<file path="src/rtl/char_motion_ctrl_pkg.sv">
// Shared types for the character motion controller: vertical and
// sequencer states plus the fixed warp-pipe table.
package char_pkg;

    typedef enum logic [1:0] {
        GROUND = 2'd0,
        JUMP   = 2'd1,
        FALL   = 2'd2
    } vstate_e;

    typedef enum logic [2:0] {
        S_IDLE,
        S_PROBE_H,
        S_WAIT_H,
        S_PROBE_V,
        S_WAIT_V,
        S_WARP_CHK
    } seq_e;

    localparam int WARP_CW    = 10;
    localparam int WARP_N_MAX = 16;
    localparam int WARP_SPAN  = 24;

    typedef logic [WARP_CW-1:0] wcoord_t;

    typedef struct packed {
        wcoord_t src_x;
        wcoord_t src_y;
        wcoord_t dst_x;
        wcoord_t dst_y;
        wcoord_t alt_x;
        wcoord_t alt_y;
        logic    has_alt;
    } warp_t;

    // src_x, src_y, dst_x, dst_y, alt_x, alt_y, has_alt
    localparam warp_t WARP_TBL [WARP_N_MAX] = '{
        '{10'd372, 10'd260, 10'd100, 10'd430, 10'd450, 10'd200, 1'b1},
        '{10'd240, 10'd350, 10'd371, 10'd270, 10'd0,   10'd0,   1'b0},
        '{10'd520, 10'd100, 10'd30,  10'd80,  10'd0,   10'd0,   1'b0},
        '{10'd560, 10'd300, 10'd610, 10'd40,  10'd330, 10'd90,  1'b1},
        '{10'd600, 10'd420, 10'd150, 10'd100, 10'd0,   10'd0,   1'b0},
        '{10'd640, 10'd50,  10'd910, 10'd300, 10'd0,   10'd0,   1'b0},
        '{10'd700, 10'd250, 10'd80,  10'd250, 10'd940, 10'd120, 1'b1},
        '{10'd760, 10'd380, 10'd420, 10'd60,  10'd0,   10'd0,   1'b0},
        '{10'd800, 10'd150, 10'd300, 10'd400, 10'd0,   10'd0,   1'b0},
        '{10'd860, 10'd460, 10'd50,  10'd20,  10'd680, 10'd30,  1'b1},
        '{10'd900, 10'd30,  10'd480, 10'd350, 10'd0,   10'd0,   1'b0},
        '{10'd0,   10'd0,   10'd0,   10'd0,   10'd0,   10'd0,   1'b0},
        '{10'd0,   10'd0,   10'd0,   10'd0,   10'd0,   10'd0,   1'b0},
        '{10'd0,   10'd0,   10'd0,   10'd0,   10'd0,   10'd0,   1'b0},
        '{10'd0,   10'd0,   10'd0,   10'd0,   10'd0,   10'd0,   1'b0},
        '{10'd0,   10'd0,   10'd0,   10'd0,   10'd0,   10'd0,   1'b0}
    };

    function automatic logic in_window(input int y, input int y0);
        return (y >= y0) && (y < y0 + WARP_SPAN);
    endfunction

endpackage

</file>
<file path="src/rtl/char_motion_ctrl_tick_gen.sv">
// Movement tick: a one-cycle pulse every TICK_DIV clocks.
module move_tick_gen #(
    parameter int TICK_DIV = 100000
) (
    input  logic sys_clk,
    input  logic RST_N,
    output logic tick
);

    localparam int CW = (TICK_DIV > 1) ? $clog2(TICK_DIV) : 1;

    logic [CW-1:0] cnt_q, cnt_d;
    logic          tick_q, tick_d;
    logic          wrap;

    assign wrap = (cnt_q == CW'(TICK_DIV - 1));

    always_comb begin
        tick_d = wrap;
        cnt_d  = wrap ? '0 : cnt_q + 1'b1;
    end

    always_ff @(posedge sys_clk) begin
        if (!RST_N) begin
            cnt_q  <= '0;
            tick_q <= 1'b0;
        end else begin
            cnt_q  <= cnt_d;
            tick_q <= tick_d;
        end
    end

    assign tick = tick_q;

endmodule

</file>
<file path="src/rtl/char_motion_ctrl.sv">
// Character motion controller: per-tick collision probes against the
// level RAM, jump/fall physics, warp pipes and death/respawn.
module char_motion_ctrl
    import char_pkg::*;
#(
    parameter int COORD_W  = 10,
    parameter int MAP_W    = 960,
    parameter int MAP_H    = 500,
    parameter int TICK_DIV = 100000,
    parameter int JUMP_H   = 64,
    parameter int RAM_LAT  = 1,
    parameter int N_WARP   = 11,
    parameter int START_X  = 220,
    parameter int START_Y  = 360,
    localparam int ADDR_W  = $clog2(MAP_W * MAP_H)
) (
    input  logic               sys_clk,
    input  logic               RST_N,
    input  logic [3:0]         mov,
    input  logic               kill,
    input  logic               alt_sel,
    output logic [ADDR_W-1:0]  blk_addr,
    output logic               blk_rd,
    input  logic               blk_data,
    output logic [COORD_W-1:0] char_x,
    output logic [COORD_W-1:0] char_y,
    output logic [1:0]         vstate,
    output logic               warped,
    output logic               died
);

    localparam int JW = $clog2(JUMP_H + 1);
    localparam logic [COORD_W-1:0] SX   = COORD_W'(START_X);
    localparam logic [COORD_W-1:0] SY   = COORD_W'(START_Y);
    localparam logic [COORD_W-1:0] XMAX = COORD_W'(MAP_W - 1);
    localparam logic [COORD_W-1:0] YMAX = COORD_W'(MAP_H - 1);
    localparam logic [JW-1:0]      JMAX = JW'(JUMP_H);

    seq_e                seq_q, seq_d;
    vstate_e             vs_q, vs_d;
    logic [COORD_W-1:0]  x_q, x_d, y_q, y_d;
    logic [COORD_W-1:0]  cx_q, cx_d, cy_q, cy_d;
    logic [JW-1:0]       jcnt_q, jcnt_d;
    logic [2:0]          wcnt_q, wcnt_d;
    logic [ADDR_W-1:0]   addr_q, addr_d;
    logic                rd_q, rd_d;
    logic                warped_q, warped_d;
    logic                died_q, died_d;
    logic                khold_q, khold_d;

    logic                tick;
    logic                mv_l, mv_r, h_ok, data_ok, free, probe;
    logic [COORD_W-1:0]  h_x, v_y;
    logic                hit, use_alt;
    warp_t               hit_e;
    logic                unused_down;

    move_tick_gen #(
        .TICK_DIV (TICK_DIV)
    ) u_tick (
        .sys_clk (sys_clk),
        .RST_N   (RST_N),
        .tick    (tick)
    );

    function automatic logic [ADDR_W-1:0] pix_addr(
        input logic [COORD_W-1:0] px,
        input logic [COORD_W-1:0] py
    );
        return ADDR_W'(px) + ADDR_W'(py) * ADDR_W'(MAP_W);
    endfunction

    assign unused_down = mov[2];
    assign mv_l    = mov[1] & ~mov[0];
    assign mv_r    = mov[0] & ~mov[1];
    assign h_x     = mv_l ? x_q - 1'b1 : x_q + 1'b1;
    assign h_ok    = (mv_l && x_q != '0) || (mv_r && x_q != XMAX);
    assign v_y     = (vs_q == JUMP) ? y_q - 1'b1 : y_q + 1'b1;
    assign data_ok = (wcnt_q == 3'(RAM_LAT));
    assign free    = ~blk_data;
    assign use_alt = alt_sel & hit_e.has_alt;

    // Scan downwards so the lowest matching entry is the one kept
    always_comb begin
        hit   = 1'b0;
        hit_e = '0;
        for (int i = N_WARP - 1; i >= 0; i--) begin
            if (x_q == COORD_W'(WARP_TBL[i].src_x) &&
                in_window(int'(y_q), int'(WARP_TBL[i].src_y))) begin
                hit   = 1'b1;
                hit_e = WARP_TBL[i];
            end
        end
    end

    always_comb begin
        seq_d    = seq_q;
        vs_d     = vs_q;
        x_d      = x_q;
        y_d      = y_q;
        cx_d     = cx_q;
        cy_d     = cy_q;
        jcnt_d   = jcnt_q;
        wcnt_d   = wcnt_q;
        addr_d   = addr_q;
        rd_d     = 1'b0;
        warped_d = 1'b0;
        died_d   = 1'b0;
        khold_d  = kill;
        probe    = 1'b0;

        if (kill && !khold_q) begin
            x_d    = SX;
            y_d    = SY;
            vs_d   = FALL;
            seq_d  = S_IDLE;
            wcnt_d = '0;
            died_d = 1'b1;
        end else begin
            unique case (seq_q)
                S_IDLE: begin
                    if (tick) seq_d = S_PROBE_H;
                end
                S_PROBE_H: begin
                    seq_d = S_PROBE_V;
                    if (h_ok) begin
                        cx_d   = h_x;
                        cy_d   = y_q;
                        addr_d = pix_addr(h_x, y_q);
                        rd_d   = 1'b1;
                        wcnt_d = '0;
                        seq_d  = S_WAIT_H;
                    end
                end
                S_WAIT_H: begin
                    if (data_ok) begin
                        if (free) x_d = cx_q;
                        seq_d = S_PROBE_V;
                    end else begin
                        wcnt_d = wcnt_q + 1'b1;
                    end
                end
                S_PROBE_V: begin
                    seq_d = S_WARP_CHK;
                    unique case (vs_q)
                        GROUND: begin
                            if (mov[3]) begin
                                vs_d   = JUMP;
                                jcnt_d = '0;
                            end else if (y_q == YMAX) begin
                                vs_d = FALL;
                            end else begin
                                probe = 1'b1;
                            end
                        end
                        JUMP: begin
                            if (y_q == '0 || jcnt_q == JMAX) vs_d = FALL;
                            else probe = 1'b1;
                        end
                        FALL: begin
                            if (y_q == YMAX) begin
                                x_d    = SX;
                                y_d    = SY;
                                died_d = 1'b1;
                                seq_d  = S_IDLE;
                            end else begin
                                probe = 1'b1;
                            end
                        end
                        default: vs_d = FALL;
                    endcase
                    if (probe) begin
                        cx_d   = x_q;
                        cy_d   = v_y;
                        addr_d = pix_addr(x_q, v_y);
                        rd_d   = 1'b1;
                        wcnt_d = '0;
                        seq_d  = S_WAIT_V;
                    end
                end
                S_WAIT_V: begin
                    if (data_ok) begin
                        seq_d = S_WARP_CHK;
                        unique case (vs_q)
                            GROUND: begin
                                if (free) begin
                                    y_d  = cy_q;
                                    vs_d = FALL;
                                end
                            end
                            JUMP: begin
                                if (free) begin
                                    y_d    = cy_q;
                                    jcnt_d = jcnt_q + 1'b1;
                                    if ((jcnt_q + 1'b1) == JMAX) vs_d = FALL;
                                end else begin
                                    vs_d = FALL;
                                end
                            end
                            FALL: begin
                                if (free) y_d = cy_q;
                                else vs_d = GROUND;
                            end
                            default: vs_d = FALL;
                        endcase
                    end else begin
                        wcnt_d = wcnt_q + 1'b1;
                    end
                end
                S_WARP_CHK: begin
                    seq_d = S_IDLE;
                    if (hit) begin
                        x_d      = COORD_W'(use_alt ? hit_e.alt_x : hit_e.dst_x);
                        y_d      = COORD_W'(use_alt ? hit_e.alt_y : hit_e.dst_y);
                        vs_d     = FALL;
                        warped_d = 1'b1;
                    end
                end
                default: seq_d = S_IDLE;
            endcase
        end
    end

    always_ff @(posedge sys_clk) begin
        if (!RST_N) begin
            seq_q    <= S_IDLE;
            vs_q     <= FALL;
            x_q      <= SX;
            y_q      <= SY;
            cx_q     <= '0;
            cy_q     <= '0;
            jcnt_q   <= '0;
            wcnt_q   <= '0;
            addr_q   <= '0;
            rd_q     <= 1'b0;
            warped_q <= 1'b0;
            died_q   <= 1'b0;
            khold_q  <= 1'b0;
        end else begin
            seq_q    <= seq_d;
            vs_q     <= vs_d;
            x_q      <= x_d;
            y_q      <= y_d;
            cx_q     <= cx_d;
            cy_q     <= cy_d;
            jcnt_q   <= jcnt_d;
            wcnt_q   <= wcnt_d;
            addr_q   <= addr_d;
            rd_q     <= rd_d;
            warped_q <= warped_d;
            died_q   <= died_d;
            khold_q  <= khold_d;
        end
    end

    assign blk_addr = addr_q;
    assign blk_rd   = rd_q;
    assign char_x   = x_q;
    assign char_y   = y_q;
    assign vstate   = vs_q;
    assign warped   = warped_q;
    assign died     = died_q;

endmodule
</file>
<file path="config.mk">
export PLATFORM = asap7
export DESIGN_NAME = char_motion_ctrl
export DESIGN_NICKNAME = d
export VERILOG_FILES = /design/src/rtl/char_motion_ctrl_pkg.sv /design/src/rtl/char_motion_ctrl_tick_gen.sv /design/src/rtl/char_motion_ctrl.sv
export SDC_FILE = /design/constraint.sdc
export NUM_CORES = 1
export LEC_CHECK = 0
export BUFFER_PORTS_ARGS = -buffer_cell BUFx4_ASAP7_75t_R
export CORE_UTILIZATION = 55
export CORNER = TC
export CTS_BUF_LIST = BUFx4_ASAP7_75t_R BUFx8_ASAP7_75t_R BUFx16f_ASAP7_75t_R
export CTS_CLUSTER_DIAMETER = 25
export DETAILED_ROUTE_END_ITERATION = 8
export GPL_ROUTABILITY_DRIVEN = 0
export GPL_TIMING_DRIVEN = 0
export PLACE_DENSITY = 0.78
export SLEW_MARGIN = 25
export SYNTH_ARGS = -nofsm -noshare
export SYNTH_HDL_FRONTEND = slang
export SYNTH_HIERARCHICAL = 1
export SYNTH_MINIMUM_KEEP_SIZE = 0
export SYNTH_SLANG_ARGS = --single-unit
</file>
<file path="constraint.sdc">
# times in ps, capacitances in fF
create_clock -name sys_clk -period 1715 [get_ports sys_clk]
set_clock_uncertainty 15 [all_clocks]
set_input_delay 257.25 -clock sys_clk [delete_from_list [all_inputs] [get_ports sys_clk]]
set_output_delay 257.25 -clock sys_clk [all_outputs]
set_load 3 [all_outputs]
</file>
==> results.md <==
- Mapped Cells: 1140
- CTS tree: built
- Max Freq: 1050 MHz
- Drt pass-1 iters: 4
- Flops & latches, synth: 90
- Worst EP required: between 1500 and 2000 ps
- Largest cells by area after synthesis: DFFHQNx1, XNOR2x2, NAND2x1, FAx1, OA211x2
- Max-cap violations: 0
- Gr usage total: 0.126
- Vias per Instance: 8.18
- Starting Density: 0.558
- Growth of design area from synthesis to finish: 7.96%
- Worst vdd rail ir drop: 0.000560 V
- Synth Net Count: 1185
- CP arrival: 1010 ps
- Fin. max-slew vios: 0
- CP Max Fanout: 9
- Core Area: 239 um2
- Die Height: 17.6 um
- Final worst-path cycle share: 0.558
- CTS root buffer: BUFx4
- WL/cell: between 2 and 2.5 um
- Status: completed
- CTS sink cnt: 90
- Worst slack, placed: 766 ps
- CTS Buffer Depth: 2
- Vias in the first global route: ~9500
- Grt ovf: 0
- Setup TNS: 0 ps
- Seq/Total Area, Yosys: 0.197
- Synth Flop Type: DFFHQNx1
- Min-delay worst type: flop to flop
- Netlist cell types: 45
- Leading area contributor after synthesis: DFFHQNx1
- Worst Setup Start Kind: flop
- Fin. Hold Viols: 0
- Leakage power: 163 nW
- Clock latency on the worst-skew pair: 69 ps
- Final Setup Violations: 0
- Placed cells: 1305
- Most frequent cells after synthesis: INVx1, NAND2x1, DFFHQNx1
- Crit end category: flop
- Fin nets: 1247
- Final wirelength: 3210 um
- Syn. warnings: 33
- Cts repair resizes: 0
- Post-Syn Area per Cell: approximately 0.12 um2
- Top-area cell type share of the netlist area: 0.197
- Die area: 309 um2
- DR vias: about 11000
- First-pass GRT wire length: around 4900 um
- Worst-path clk slew: 31 ps
- Worst Path Class, Setup: flop to flop
- Share of post-route cells with drive strength above 1: 0.378
- Starting DRT DRC Count: approximately 310
- PD cells: 734 nW/um2
- Slew headroom: 0.554
- Final HPWL DP: 2530 um
- Ys async rst share: 0
- DRT antenna net count: 0
- Post-Layout Cell Count: around 1300
- Most frequent cell after synthesis: INVx1
- Die Wd: 17.6 um
- Largest net degree at the start of global routing: 17
- Row cnt: 57
- PnR worst setup slack: 759 ps
- Ports: 53
- CTS H-tree depth: 3
- RSZ-0062 raised after global routing: false
- Ant. Diodes: 0
- Synthesized area: ~130 um2
- Post-CTS Hold Buffers: 0
- Final worst path period need: 956 ps
- Num CTS Buffers: 9
- Worst-margin pin slew: roughly 140 ps
- Post-CTS setup buffer count: 0
- Fillcell total: 1282
- # DRC: 0
- Port-buffer cells: 51
metal layers:
metal,share of wire,routed length (um),up-vias,global-route usage
M7,0,0,-,0
M4,0.12,382,85,0.0272
M1,-,-,4006,-
M5,0.028,89,2,0.0272
M2,0.35,1110,5889,0.291
M6,0,0,0,0
M3,0.51,1620,820,0.263
state kept, by name, indices dropped and copies added, names as in the netlist:
signal	count
u_tick/cnt_q	17
blk_addr	13
char_x	10
char_y	10
cx_q	10
cy_q	10
jcnt_q	7
seq_q	3
wcnt_q	3
vstate	2
blk_rd	1
died	1
khold_q	1
u_tick/tick	1
warped	1
power by group:
part / internal [W] / leakage [nW] / switching [W]
clock network: 0.0000136 / 2.02 / 0.0000243
registers: 0.0000618 / 19.6 / 0.000000308
logic: 0.00000251 / 141 / 0.00000316
total: 0.0000779 / 163 / 0.0000278
worst max-delay path, cell delays in order (launching register included):
cell and delay (ps):
DFFHQNx1 79, INVx1 27, AND2x2 48, INVx2 34, FAx1 56, INVx1 28, AO211x2 30, AO21x1 23
XNOR2x2 42, FAx1 67, FAx1 92, MAJx2 49, MAJx2 31, MAJx2 38, OR3x1 32, AO21x1 22
OA211x2 41, OA211x2 42, XNOR2x1 28, OR3x1 37, OR3x1 31, OA33x2 36, AND3x2 19
cells by family (layout without fill, tap and decap cells):
family	after synthesis	in the layout	share of synthesized area
XOR/XNOR	81	81	0.0974
buffers and inverters	209	276	0.0893
adder cells (fa/ha/maj)	50	50	0.0688
AND/OR/NAND/NOR	421	421	0.291
AO/OA/AOI/OAI	289	289	0.257
flip-flops	90	90	0.197
cells in the final DEF, fill, tap and decap left out, types with 3 or more instances in the layout:
cell	count
OAI21x1	24
INVx3	3
AO221x1	9
OA21x2	42
INVx2	4
AND3x1	68
NOR3x1	3
AOI221x1	3
FAx1	36
AND2x2	64
BUFx2	70
XNOR2x2	60
AO32x1	8
BUFx6f	5
AOI211x1	24
OA211x2	62
INVx1	126
AO211x2	4
OR4x1	18
AO22x1	4
XOR2x2	20
AOI21x1	16
OR3x1	59
DFFHQNx1	90
BUFx4	60
AO21x1	74
OR2x2	24
AND4x1	24
NOR2x1	40
MAJx2	14
NAND3x1	8
BUFx3	4
NAND2x1	92
OR5x1	5
OAI22x1	4
OA22x2	5
AND5x1	13
OA31x2	3
final timing paths:
kind                 from           end  slack [ps]  depth (start not counted)
max reg2reg     vstate[0]  blk_addr[17]         759                         22
max             vstate[0]  blk_addr[17]         759                         22
min reg2reg  blk_addr[15]  blk_addr[15]          42                          1
min          blk_addr[15]  blk_addr[15]          42                          1
area by class of cell:
| cell class | instances | area (um2) | share of cell area |
|---|---|---|---|
| Inverter | 130 | 5.74 | 0.0398 |
| Multi-Input combinational cell | 841 | 95.4 | 0.662 |
| Timing Repair Buffer | 51 | 5.21 | 0.0361 |
| Tap cell | 114 | 3.32 | 0.0231 |
| Clock inverter | 6 | 1.01 | 0.00698 |
| Buffer | 79 | 6.18 | 0.0429 |
| Sequential cell | 90 | 26.2 | 0.182 |
| Clock buffer | 10 | 1.09 | 0.00758 |
stage by stage:
step / area (um2) / util / hold slack [ps] / total power (W)
4_1_cts: 144 / 0.602 / 43.6 / 0.000106
6_report: 144 / 0.602 / 42.5 / 0.000106
3_3_place_gp: 142 / 0.594 / 43.3 / 0.0000706
5_1_grt: 144 / 0.602 / 45.3 / 0.000108
2_1_floorplan: 134 / - / 40.4 / 0.0000691
3_5_place_dp: 142 / 0.594 / 43.3 / 0.0000707
(Power assumes the default switching activity.)
